### src/rtl/uart_rx_frame.sv
// 8N1 UART receiver driven by an oversampling baud tick, with a valid/ack byte handshake.
// Define UART_RX_PARITY_EN to receive 8E1 frames and report even-parity errors.
module uart_rx_frame #(
  parameter int OVERSAMPLE = 16,
  parameter int CNT_W      = 4
) (
  input  logic       Sys_clk,
  input  logic       reset,
  input  logic       baud_tick,
  input  logic       rx,
  input  logic       rx_ack,
  output logic [7:0] rx_data,
  output logic       rx_valid,
  output logic       frame_err,
  output logic       parity_err,
  output logic       overrun
);

  localparam logic [CNT_W-1:0] HALF_LAST = CNT_W'(OVERSAMPLE / 2 - 1);
  localparam logic [CNT_W-1:0] BIT_LAST  = CNT_W'(OVERSAMPLE - 1);
  localparam logic [CNT_W-1:0] TCNT_ONE  = CNT_W'(1);

  typedef enum logic [2:0] {
    IDLE,
    START,
    DATA,
`ifdef UART_RX_PARITY_EN
    PARITY,
`endif
    STOP
  } state_t;

  state_t           state, state_nxt;
  logic             rx_meta, rxs;
  logic [CNT_W-1:0] tcnt, tcnt_nxt;
  logic [2:0]       bcnt, bcnt_nxt;
  logic [7:0]       shreg, shreg_nxt;
  logic             deliver;
  logic             parity_calc;
  logic [7:0]       rx_data_nxt;
  logic             rx_valid_nxt, frame_err_nxt, parity_err_nxt, overrun_nxt;

`ifdef UART_RX_PARITY_EN
  logic             par_bit, par_bit_nxt;

  always_comb parity_calc = (^shreg) ^ par_bit;
`else
  always_comb parity_calc = 1'b0;
`endif

  // Frame sequencing: every counter and state change is gated by the baud tick.
  always_comb begin
    state_nxt = state;
    tcnt_nxt  = tcnt;
    bcnt_nxt  = bcnt;
    shreg_nxt = shreg;
    deliver   = 1'b0;
`ifdef UART_RX_PARITY_EN
    par_bit_nxt = par_bit;
`endif
    if (baud_tick) begin
      case (state)
        IDLE: begin
          if (!rxs) begin
            state_nxt = START;
            tcnt_nxt  = '0;
          end
        end
        START: begin
          if (tcnt == HALF_LAST) begin
            tcnt_nxt  = '0;
            bcnt_nxt  = '0;
            state_nxt = rxs ? IDLE : DATA;
          end else begin
            tcnt_nxt = tcnt + TCNT_ONE;
          end
        end
        DATA: begin
          if (tcnt == BIT_LAST) begin
            shreg_nxt = {rxs, shreg[7:1]};
            tcnt_nxt  = '0;
            bcnt_nxt  = bcnt + 3'd1;
            if (bcnt == 3'd7) begin
`ifdef UART_RX_PARITY_EN
              state_nxt = PARITY;
`else
              state_nxt = STOP;
`endif
            end
          end else begin
            tcnt_nxt = tcnt + TCNT_ONE;
          end
        end
`ifdef UART_RX_PARITY_EN
        PARITY: begin
          if (tcnt == BIT_LAST) begin
            par_bit_nxt = rxs;
            tcnt_nxt    = '0;
            state_nxt   = STOP;
          end else begin
            tcnt_nxt = tcnt + TCNT_ONE;
          end
        end
`endif
        STOP: begin
          // Leave at mid-stop so a start edge in the back half of the stop bit is caught.
          if (tcnt == BIT_LAST) begin
            deliver   = 1'b1;
            tcnt_nxt  = '0;
            state_nxt = IDLE;
          end else begin
            tcnt_nxt = tcnt + TCNT_ONE;
          end
        end
        default: begin
          state_nxt = IDLE;
          tcnt_nxt  = '0;
        end
      endcase
    end
  end

  // Delivery into the holding register, or overrun when the old byte is still unclaimed.
  always_comb begin
    rx_data_nxt    = rx_data;
    rx_valid_nxt   = rx_valid;
    frame_err_nxt  = frame_err;
    parity_err_nxt = parity_err;
    overrun_nxt    = overrun;
    if (deliver) begin
      if (!rx_valid || rx_ack) begin
        rx_data_nxt    = shreg;
        frame_err_nxt  = ~rxs;
        parity_err_nxt = parity_calc;
        rx_valid_nxt   = 1'b1;
        overrun_nxt    = 1'b0;
      end else begin
        overrun_nxt = 1'b1;
      end
    end else if (rx_ack && rx_valid) begin
      rx_valid_nxt = 1'b0;
      overrun_nxt  = 1'b0;
    end
  end

  always_ff @(posedge Sys_clk) begin
    if (reset) begin
      rx_meta    <= 1'b1;
      rxs        <= 1'b1;
      state      <= IDLE;
      tcnt       <= '0;
      bcnt       <= '0;
      shreg      <= '0;
      rx_data    <= '0;
      rx_valid   <= 1'b0;
      frame_err  <= 1'b0;
      parity_err <= 1'b0;
      overrun    <= 1'b0;
`ifdef UART_RX_PARITY_EN
      par_bit    <= 1'b0;
`endif
    end else begin
      rx_meta    <= rx;
      rxs        <= rx_meta;
      state      <= state_nxt;
      tcnt       <= tcnt_nxt;
      bcnt       <= bcnt_nxt;
      shreg      <= shreg_nxt;
      rx_data    <= rx_data_nxt;
      rx_valid   <= rx_valid_nxt;
      frame_err  <= frame_err_nxt;
      parity_err <= parity_err_nxt;
      overrun    <= overrun_nxt;
`ifdef UART_RX_PARITY_EN
      par_bit    <= par_bit_nxt;
`endif
    end
  end

endmodule

### config.mk
export PLATFORM = asap7
export DESIGN_NAME = uart_rx_frame
export DESIGN_NICKNAME = d
export VERILOG_FILES = /design/src/rtl/uart_rx_frame.sv
export SDC_FILE = /design/constraint.sdc
export NUM_CORES = 1
export LEC_CHECK = 0
export BUFFER_PORTS_ARGS = -buffer_cell BUFx2_ASAP7_75t_R
export CAP_MARGIN = 30
export CORE_AREA = 0.5 0.5 6.8 7.6
export CORNER = BC
export CTS_BUF_LIST = BUFx4_ASAP7_75t_R
export DETAILED_ROUTE_END_ITERATION = 8
export DIE_AREA = 0 0 7.3 8.1
export PLACE_DENSITY = 0.74
export SLEW_MARGIN = 20
export SYNTH_ARGS = -nofsm -noshare
export SYNTH_HDL_FRONTEND = slang
export SYNTH_SLANG_ARGS = --single-unit
### constraint.sdc
# times in ps, capacitances in fF
create_clock -name Sys_clk -period 175 [get_ports Sys_clk]
set_input_delay 8.75 -clock Sys_clk [delete_from_list [all_inputs] [get_ports Sys_clk]]
set_output_delay 8.75 -clock Sys_clk [all_outputs]
set_load 5 [all_outputs]
==> results.md, run 1 <==
- At the later pin of the worst-skew pair, clock insertion delay measures between 30 and 40 ps.
- In this run the deepest clock path goes through 2 buffers.
- The H-tree depth is 2.
- For this run, the slowest stage of the critical path takes 43 ps.
- The root buffer selected by CTS is BUFx4.
- After global routing the overflow that remains totals 0.
- The number of clock sinks is 30.
- The number of clock buffers inserted by TritonCTS is 5.
- For this block, the routed nets add up to 319 um of wire.
- The first TritonRoute pass finished after 3 iterations.
- The die boundary height is about 8.1 um.
- Setup slack on the critical path of the routed design comes to -2.004 ps.
- The final reports fail on negative setup slack.
- For this run, the post-layout net count is 186.
- The floorplan step defined a die boundary enclosing ~59 um^2.
- The post-synthesis net count is 157.
- After the first detailed-routing iteration, the DRC count stood at 38.
- The largest fanout on the critical path is 6.
- At the pin with the least slew margin, the transition time is 108.6 ps.
- The post-route netlist has between 40% and 50% of its cells at a drive strength greater than 1.
- For this design the ratio of total power to cell area is between 15000 and 20000 nW/um^2.
- The floorplan has 26 rows.
- The global-route wire length before repair is 546 um.
- The number of global-route vias before repair was 1297.
- The number of instances in the synthesized netlist is between 150 and 200.
- For this block, the via count after detailed routing is ~1300.
- The number of max-slew violations in the final report is 0.
- At the worst endpoint, the required time is about 210 ps.
- The total leakage power is ~16 nW.
- The tightest min-delay check is of the input port to flip-flop type.
- The cell area after placement is between 20 and 25 um^2.
- The register bit count reported by yosys is 30.
- Post-CTS repair changed the size of 0 cells.
- The cell area after layout is 23.74 um^2.
- For this run, the total global-route usage over all layers was measured as under 10%.
- Clock-pin slew was measured on the worst setup and hold paths at about 14 ps.
- The count of buffers added by post-CTS timing repair for setup is 0.
- The distinct cell type count after synthesis is 25.
- Hold timing on the final database bottoms out at a slack of 5.776 ps.
- Setup violations remaining at the end of the flow were counted as 3.
- In this run the mean area of a mapped cell was roughly 0.13 um^2.
- Across the VDD grid, the largest voltage drop is 3.674 mV.
- From synthesis to final layout, the design area changed by 19.44%.
- The highest clock rate is approximately 5.6 GHz.
- The area inside the core boundary is roughly 44 um^2.
- The number of buffers added on ports is 15.
- The run finished, with violations left.
- The type of origin of the critical path is a flip-flop.
- The routability congestion estimate from global placement is 0.4975.
- STA puts the critical path data arrival time at 215 ps.
- Headroom to the max-slew limit came out at between 60% and 70%.
- The worst setup path is of the flip-flop to flip-flop kind.
- 0 antenna diodes ended up in the layout.
- The wire-length estimate of the detail-placed layout is 236.3 um.
- 17 I/O pins were placed.
- The number of routed nets with antenna violations is 0.
- On the critical path, the stage with the largest delay is an instance of DFFHQNx2.
- Dividing the detail-routed wire length by the instance count gives roughly 1.4 um.
- The cell area after technology mapping is 19.87 um^2.
- Measured along the x axis, the die boundary spans approximately 7.3 um.
- The post-route clock period utilization is 101.1%.
- The critical path goes through OR4x1, OR4x2, OR3x4, OA211x2.
- The endpoint class of the critical path is a flip-flop.
- For the finished layout, the period the worst path requires is ~180 ps.
- Entering global routing, the biggest net connects 26 pins.
- After detailed routing, the number of remaining DRC violations is 0.
- For the final database, setup skew stands at 1.749 ps.
- TritonCTS built the clock tree.
- The number of hold-slack violations in the final timing report is 0.
- The detail-routed via count per cell is 5.777.
- The tool flagged a number of max-cap violations equal to 0.
- Setup repair after global routing could not meet its margin everywhere.
- Once the floorplan was initialized, standard cells occupied a little under half of the core.
- The number of warnings printed during yosys synthesis is 1.
- The sequential share of the synthesized area is 44.02%.
==> synthesized netlist by cell type <==
master	instances	area, um^2
AND4x1	2	0.2041
AO21x1	4	0.3499
DFFHQNx1	30	8.748
AOI21x1	1	0.1166
OA211x2	22	2.566
OAI21x1	4	0.4666
XOR2x2	1	0.1604
INVx1	23	1.006
BUFx6f	2	0.2916
OA21x2	3	0.3062
NOR2x1	4	0.3499
OR3x4	3	0.3937
AND3x1	4	0.3499
OR4x2	2	0.2333
TIELOx1	1	0.04374
BUFx2	7	0.5103
NAND2x1	20	1.750
OR4x1	2	0.2041
AND2x2	4	0.3499
AOI211x1	2	0.3499
NOR2x2	1	0.1458
OR2x2	3	0.2624
AND5x1	1	0.1166
OR3x1	5	0.4374
NOR3x1	1	0.1604
==> cells by family after synthesis <==
logic type	share of synthesized area (%)
AOI/OAI and AO/OA	20.91
and+or+nand+nor	24.94
DFF	44.02
other	0.2201
xor gates and xnor gates	0.8070
buffers and inverters	9.098
==> flip-flops by register name (all words and copies together), names as in the netlist <==
name       flops
bcnt           3
frame_err      1
overrun        1
rx_data        8
rx_meta        1
rx_valid       1
rxs            1
shreg          8
state          2
tcnt           4
==> worst max-delay path: cells and delay by family, from the launching register on <==
family	cells	cell delay, ps
flip-flops	1	43
AO/OA/AOI/OAI	1	26
AND/OR/NAND/NOR	3	105
==> per-layer routing <==
metal  part of all wire [%]  vias to the layer above  track usage, %  wire length (um)
M7                        0                        -               0                 0
M6                        0                        0               0                 0
M5                      2.8                        0           2.729                 9
M4                      7.8                       12           3.171                25
M3                       51                       55           15.09               164
M2                       38                      712           15.42               120
M1                        -                      567               -                 -
==> path summary, 6_finish.rpt <==
kind / start / to / slack (ps) / cells after the start
worst max-delay path: tcnt[1] / rx_data[3] / -2 / 4
worst min-delay path: rx / rx_meta / 6 / 4
worst max register to register: tcnt[1] / rx_data[3] / -2 / 4
worst min register to register: rx_meta / rxs / 32 / 1
==> what timing repair did <==
item	in CTS	in global routing
cloned	0	1
setup endpoints to repair	9	9
pin swaps	5	5
hold buffers	5	0
hold endpoints to repair	4	0
==> final cells by class <==
type                    instances  area, um^2
repair buffers                 30       2.333
multi-input cells              90       9.360
tie cells                       1     0.04374
inverters                      23       1.006
fillers                       228       19.86
clock buffers                   7      0.7144
well taps                      52       1.516
flip-flops and latches         30       8.763
==> layout by cell type, fill, tap and decap left out, drive strengths merged <==
master / Yosys / layout
OR3: 8 / 8
BUF: 9 / 37
OA211: 22 / 22
NOR3: 1 / 1
AND3: 4 / 4
NOR2: 5 / 6
TIELO: 1 / 1
AO21: 4 / 4
OA21: 3 / 3
OR4: 4 / 4
NAND2: 20 / 20
AOI211: 2 / 2
AND2: 4 / 4
OAI21: 4 / 4
AND4: 2 / 2
INV: 23 / 23
AND5: 1 / 1
XOR2: 1 / 1
AOI21: 1 / 1
OR2: 3 / 3
DFFHQN: 30 / 30
==> per-stage QoR <==
step	power, mW	utilization, %	setup WS [ps]	setup TNS, ps	instances
floorplan	0.2915	-	-20.41	-131.1	152
global placement	0.2966	51.77	-4.958	-42.04	220
detailed placement	0.2971	51.77	-9.332	-72.50	220
CTS	0.4699	54.25	-1.010	-3.061	232
global route	0.4788	54.45	-4.118	-19.77	233
finish	0.4685	54.45	-2.004	-5.218	233
==> power breakdown <==
group | total [mW] | internal, mW | switching [mW]
logic | 0.0278 | 0.0123 | 0.0155
clock network | 0.177 | 0.0951 | 0.0824
registers | 0.263 | 0.261 | 0.00220
total | 0.469 | 0.368 | 0.100
(Power assumes the default switching activity.)
==> run 2, diff against run 1 <==
Settings changed: SETUP_SLACK_MARGIN set to 10.0.
==> results.md, run 2 (synthesis gave the netlist of run 1 again) <==
- The run finished, with violations left.
- The final reports fail on negative setup slack.
- Cells with a size suffix above 1 make up a little under half of the layout.
- In the routed layout, each cell is associated on average with a via count of around 5.7.
- The highest clock rate is 5.665 GHz.
- STA classifies the critical path startpoint as a flip-flop.
- The area inside the core boundary is between 40 and 50 um^2.
- Measured against its own limit, the worst slew margin works out to ~67%.
- The clock net in this run drives a total of 30 sinks.
- The largest net degree at the start of global routing is 26.
- The final sum of negative setup slack is -4.385 ps.
- In this run the power density over the cells is between 15000 and 20000 nW/um^2.
- The clock-pin slew on the worst setup and hold paths is around 14 ps.
- The peak supply drop is a little over 6 mV.
- In the final layout, the registers with the most flip-flops are rx_data x8, shreg x8, tcnt x4.
- Once routing completed, OpenROAD measured the worst setup slack at -1.535 ps.
- The worst clock skew on the final layout is ~2.1 ps.
- The die is roughly 7.3 um wide.
- Counting tap cells, the placed design contains a total of 218 instances.
- The overall global routing resource usage is 7.515%.
- In this run the most critical hold path is launched from baud_tick.
- The count of maximum capacitance violations is 0.
- The worst hold path depth is 3.
- The later pin in the worst-skew pair is clocked with a latency of 40 ps.
- The detailed router placed between 1000 and 1500 vias in this run.
- The hold-critical path endpoint is tcnt[3].
- Per report_power, the combinational group accounts for approximately 6.4% of the total.
- The final non-filler cell total is 236.
- The number of clock buffers inserted by TritonCTS is 5.
- The endpoint class of the critical path is a flip-flop.
- The initialized floorplan defines 26 standard-cell rows.
- The die covers ~59 um^2.
- Registers are responsible for a little under three fifths of the overall power.
- For the worst flop-to-flop path, the logic depth is 4.
- The transition at the pin with the smallest max-transition slack is 104.2 ps.
- Timing analysis after detailed placement gives a worst setup slack of -7.634 ps.
- Setup repair after global routing could not meet its margin everywhere.
- For this run the aggregate overflow at the end of global routing stands at 0.
- Summed over all layers, the routed wires come to slightly above 300 um.
- The root buffer selected by CTS is BUFx4.
- The area growth from synthesis to layout is 20.69%.
- The initial utilization of the core area, before any placement, comes to roughly 46%.
- The critical path required time is 214 ps.
- The clock period minus final worst setup slack is about 180 ps.
- The final-stage net count is around 190.
- In this run the power spent charging and discharging nets is 0.1087 mW.
- The critical path goes through OR4x1, OR4x2, OR3x4, OA211x2.
- The routability congestion estimate from global placement is 0.4987.
- The H-tree depth is 2.
- In this design, the stage delay of the slowest critical-path cell is roughly 43 ps.
- Buffers placed on the I/O ports in this run total 15.
- Along the worst path, the maximum fanout reaches 6.
- The number of optimization iterations in the first detailed-route pass is 3.
- The capture instance of the worst register-to-register path is frame_err.
- Of the available clock period, the critical path in the final layout requires 100.9%.
- The leading cell type in the layout, fill and taps excluded is DFFHQNx1.
- The setup violation total in the final timing report is 3.
- The worst min-delay path class is input port to flip-flop.
- Counting the fill cells in the layout gives between 200 and 250.
- The I/O pin count is 17.
- The global-route wire length before repair is around 550 um.
- The TritonCTS clock tree is done.
- The initial detailed-routing violation count is 13.
- The critical path data arrival time is between 200 and 250 ps.
- The clock passes through at most 2 buffers.
- In this run switching power makes up between 20% and 30% of total power.
- The worst hold margin is approximately 3.3 ps.
- The final routed wire length divided by cell count is 1.301 um.
- The startpoint identified for the worst register-to-register timing path is tcnt[1].
- The cell-internal power is 0.3604 mW.
- Per report_power, the clock group accounts for 37.5% of the total.
- The number of diodes added for antenna fixing is 0.
- The floorplan step set the die height to 8.100 um.
- The largest individual stage delay along the critical path comes from the cell DFFHQNx2.
- The number of hold-slack violations in the final timing report is 0.
- The number of global-route vias before repair was roughly 1300.
- Detailed placement finished with a half-perimeter wire length of roughly 220 um.
- The DRC violations left is 0.
- Leaving out fill and tap cells, the most frequent cells in the layout are DFFHQNx1, INVx1, OA211x2.
- The total leakage power is roughly 17 nW.
- The number of max-slew violations in the final report is 0.
- The worst register-to-register path has a setup slack of -2 ps.
- In this run the remaining antenna-violating nets after routing total 0.
- By startpoint and endpoint, the worst setup path is classified as flip-flop to flip-flop.
-- run 2: stage by stage --
stage	power [mW]	util, %	instance area [um^2]
2_1_floorplan	0.2915	-	19.97
3_3_place_gp	0.2953	51.40	22.41
3_5_place_dp	0.2957	51.40	22.41
4_1_cts	0.4692	54.52	23.77
5_1_grt	0.4805	55.02	23.98
6_report	0.4692	55.02	23.98
-- run 2: repair_timing --
action	4_1_cts	5_1_grt
hold buffers	5	0
endpoints found under the hold margin	5	0
gates resized for setup	0	3
setup endpoints to repair	17	21
pin swaps	12	4
setup buffers	2	2
cloned	1	0
-- run 2: worst max-delay path by stage --
| stage | startpoint | endpoint | slack, ps | depth (start not counted) |
|---|---|---|---|---|
| floorplan | tcnt[1] | rx_data[4] | -20 | 6 |
| global placement | tcnt[1] | rx_data[1] | -5 | 5 |
| detailed placement | tcnt[1] | rx_data[7] | -8 | 5 |
| CTS | tcnt[1] | frame_err | -0.5 | 4 |
| global route | tcnt[1] | frame_err | -3 | 4 |
| finish | tcnt[1] | frame_err | -2 | 4 |
-- run 2: final cells by class --
class | instances | area (um^2) | area share, %
Multi-Input combinational cell | 90 | 9.375 | 39.09
Sequential cell | 30 | 8.792 | 36.66
Timing Repair Buffer | 32 | 2.508 | 10.46
Tap cell | 52 | 1.516 | 6.322
Inverter | 23 | 1.021 | 4.255
Clock buffer | 6 | 0.6124 | 2.553
Clock inverter | 2 | 0.1166 | 0.4863
Tie cell | 1 | 0.04374 | 0.1824
-- run 2: power groups by stage --
stage	clock network (mW)	registers (mW)	logic (mW)
2_1_floorplan	0	0.271	0.0208
3_3_place_gp	0	0.272	0.0232
3_5_place_dp	0	0.272	0.0236
4_1_cts	0.178	0.263	0.0282
5_1_grt	0.186	0.263	0.0312
6_report	0.176	0.264	0.0298
-- run 2: routing by layer --
metal	share of wire (%)	routed length (um)	up-vias	GRT usage, %
M7	0	0	-	0
M6	0	0	0	0
M5	1.6	5	0	1.844
M4	5.5	17	11	3.245
M3	53	164	40	15.20
M2	39	121	720	16.26
M1	-	-	572	-
-- run 2: critical path: cells and delay by family (launching register included) --
family,cells,cell delay (ps)
simple gates,3,105
compound gates,1,26
flops,1,43
==> run 3, diff against run 2 <==
Settings changed: BUFFER_PORTS_ARGS -buffer_cell BUFx2_ASAP7_75t_R to -buffer_cell BUFx4_ASAP7_75t_R.
==> results.md, run 3 (synthesis gave the netlist of run 1 again) <==
- The number of max-slew violations in the final report was 0.
- Broken down by cell family, the worst path's largest delay share belongs to simple AND/OR/NAND/NOR gates.
- CTS placed an instance of BUFx4 at the clock tree root.
- The H-tree depth is 2.
- In this run the count of I/O pins placed on the die edge is 17.
- In the finished design, the share of the clock period the worst path needs comes to 101.7%.
- The peak supply drop is approximately 3.6 mV.
- Timing would allow up to roughly 5.6 GHz.
- The clock arrives with roughly 2.5 ps of skew.
- The initial detailed-routing violation count is 35.
- The critical path required time is roughly 210 ps.
- The die boundary height is approximately 8 um.
- Leaving out fill and tap cells, the most frequent cell in the layout is DFFHQNx1.
- The number of clock buffers added by TritonCTS is 5.
- After detailed routing, the M3 layer carries around 170 um of wire.
- Wires add up to between 300 and 400 um.
- The type of origin of the critical path is a flip-flop.
- In this run the worst hold path is classified as input port to flip-flop.
- In the final layout, the share of cells above drive strength 1 is 44.20%.
- The detailed router put a total of ~120 um of wire on M2.
- The die covers between 50 and 60 um^2.
- The critical path contains buffers and inverters numbering 0 combined.
- The first global-routing pass estimated roughly 520 um of wire.
- The clock-pin slew on the worst setup and hold paths is approximately 15 ps.
- The analysis attributes to cell leakage a power of approximately 17 nW.
- The count of fill cells added during filler insertion is 211.
- The worst-case setup margin in the final layout is -2.957 ps.
- The clock tree buffer depth is 2.
- In this design, the stage delay of the slowest critical-path cell is between 40 and 50 ps.
- The total power of the final layout is 0.4650 mW.
- In the routed design, unresolved DRC markers number 0.
- For this run, the total global-route usage over all layers was measured as between 7 and 8%.
- The largest registers in the layout are rx_data x8, shreg x8, tcnt x4.
- The run finished, with violations left.
- At the worst endpoint, the arrival time is 216 ps.
- The number of hold-slack violations in the final timing report came to 0.
- The number of global-route vias before repair is 1326.
- The signal on the critical path passes through OR4x1, OR4x2, OR3x4, OA211x2.
- Along the worst path, the maximum fanout reaches 6.
- Routability-driven placement finished with a final weighted congestion of between 0.5 and 0.6.
- The clock latency on the worst-skew pair is between 40 and 50 ps.
- For the pin with the worst max-slew slack, the measured transition is slightly above 100 ps.
- At the end of the flow, the number of nets in the layout was between 150 and 200.
- For this run the aggregate overflow at the end of global routing stands at 0.
- The total number of placement rows is 26.
- Setup violations remaining at the end of the flow were counted as 3.
- The cell area after layout is 24.22 um^2.
- The first detailed-routing pass took 2 iterations.
- Setup repair after global routing could not meet its margin everywhere.
- The cell area after placement is roughly 23 um^2.
- The placed wire-length estimate after detailed placement is about 220 um.
- Relative to the synthesized area, the layout overhead comes to 21.86%.
- The checks that failed: negative setup slack.
- The worst hold margin is between 3 and 4 ps.
- The slowest cell on the critical path is DFFHQNx2.
- The total power divided by cell area is ~19000 nW/um^2.
- The endpoint class of the critical path is a flip-flop.
- The number of clock sinks is 30.
- The clock period minus final worst setup slack is 178.0 ps.
- Entering global routing, the biggest net connects 26 pins.
- The M4 wire length is approximately 16 um.
- The final routed wire length divided by cell count is 1.305 um.
- The count of maximum capacitance violations is 0.
- The TritonCTS clock tree is done.
- The critical path is of the flip-flop to flip-flop type.
- The number of antenna diodes in the final layout is 0.
- The relative slew slack is between 60 and 70%.
- During placement, the flow inserted port buffers numbering 15.
- The initial utilization of the core area, before any placement, comes to between 40 and 50%.
- In the routed layout, each cell is associated on average with a via count of roughly 5.7.
- The region available for standard cell placement spans 43.59 um^2.
- The final route contains between 1000 and 1500 vias.
- The die span in x is around 7.3 um.
- Leaving out fill and tap cells, the most frequent cells in the layout are DFFHQNx1, INVx1, OA211x2.
- The detail route stage leaves a number of antenna-violating nets equal to 0.
[run 3: changes by cell type in the layout (fill, tap and decap cells not counted)]
cell / previous run / this run
DFFHQNx1: 27 / 28
BUFx2: 20 / 4
BUFx6f: 0 / 1
BUFx4: 6 / 21
BUFx3: 12 / 9
DFFHQNx2: 3 / 2
[run 3: routing by layer]
metal	part of all wire, %	GRT usage (%)	vias to the layer above
M1	-	-	566
M2	38	13.85	714
M3	55	15.41	42
M4	5.3	2.729	12
M5	1.6	1.844	0
M6	0	0	0
M7	0	0	-
[run 3: what timing repair did]
item / in CTS / in global routing
endpoints found under the setup margin: 18 / 17
endpoints found under the hold margin: 4 / 0
pin swaps: 13 / 4
hold buffers: 4 / 0
gates resized for setup: 2 / 0
setup buffers: 1 / 1
cloned: 1 / 0
[run 3: power breakdown]
part | total (mW) | internal [mW] | switching, mW | leakage [nW]
clock | 0.172 | 0.0852 | 0.0870 | 0.522
combinational | 0.0290 | 0.0141 | 0.0149 | 11.4
sequential | 0.264 | 0.261 | 0.00269 | 4.98
[run 3: area by class of cell]
| class | count | area (um^2) | share of cell area (%) |
|---|---|---|---|
| Clock buffer | 6 | 0.6124 | 2.529 |
| Clock inverter | 2 | 0.1166 | 0.4816 |
| Inverter | 23 | 1.021 | 4.214 |
| Multi-Input combinational cell | 90 | 9.375 | 38.71 |
| Sequential cell | 30 | 8.777 | 36.24 |
| Tap cell | 52 | 1.516 | 6.261 |
| Tie cell | 1 | 0.04374 | 0.1806 |
| Timing Repair Buffer | 29 | 2.756 | 11.38 |
[run 3: worst register-to-register path, stage by stage, from the launching register on]
cell,delay [ps]
DFFHQNx2,43
OR4x1,28
OR4x2,42
OR3x4,37
OA211x2,26
[run 3: path summary, 6_finish.rpt]
| check | startpoint | to | slack, ps | cells after the start |
|---|---|---|---|---|
| worst max-delay path | tcnt[1] | frame_err | -3 | 4 |
| worst min-delay path | reset | rx_meta | 3 | 3 |
| worst max register to register | tcnt[1] | frame_err | -3 | 4 |
| worst min register to register | rx_meta | rxs | 31 | 1 |
[run 3: through the flow]
step                util (%)  instances  setup slack [ps]  TNS [ps]
CTS                    55.35        232            -2.274    -5.940
global placement       52.54        218            -4.917    -42.75
finish                 55.55        233            -2.957    -8.559
global route           55.55        233            -4.888    -27.77
floorplan                  -        152            -20.34    -130.4
detailed placement     52.54        218            -7.544    -62.00
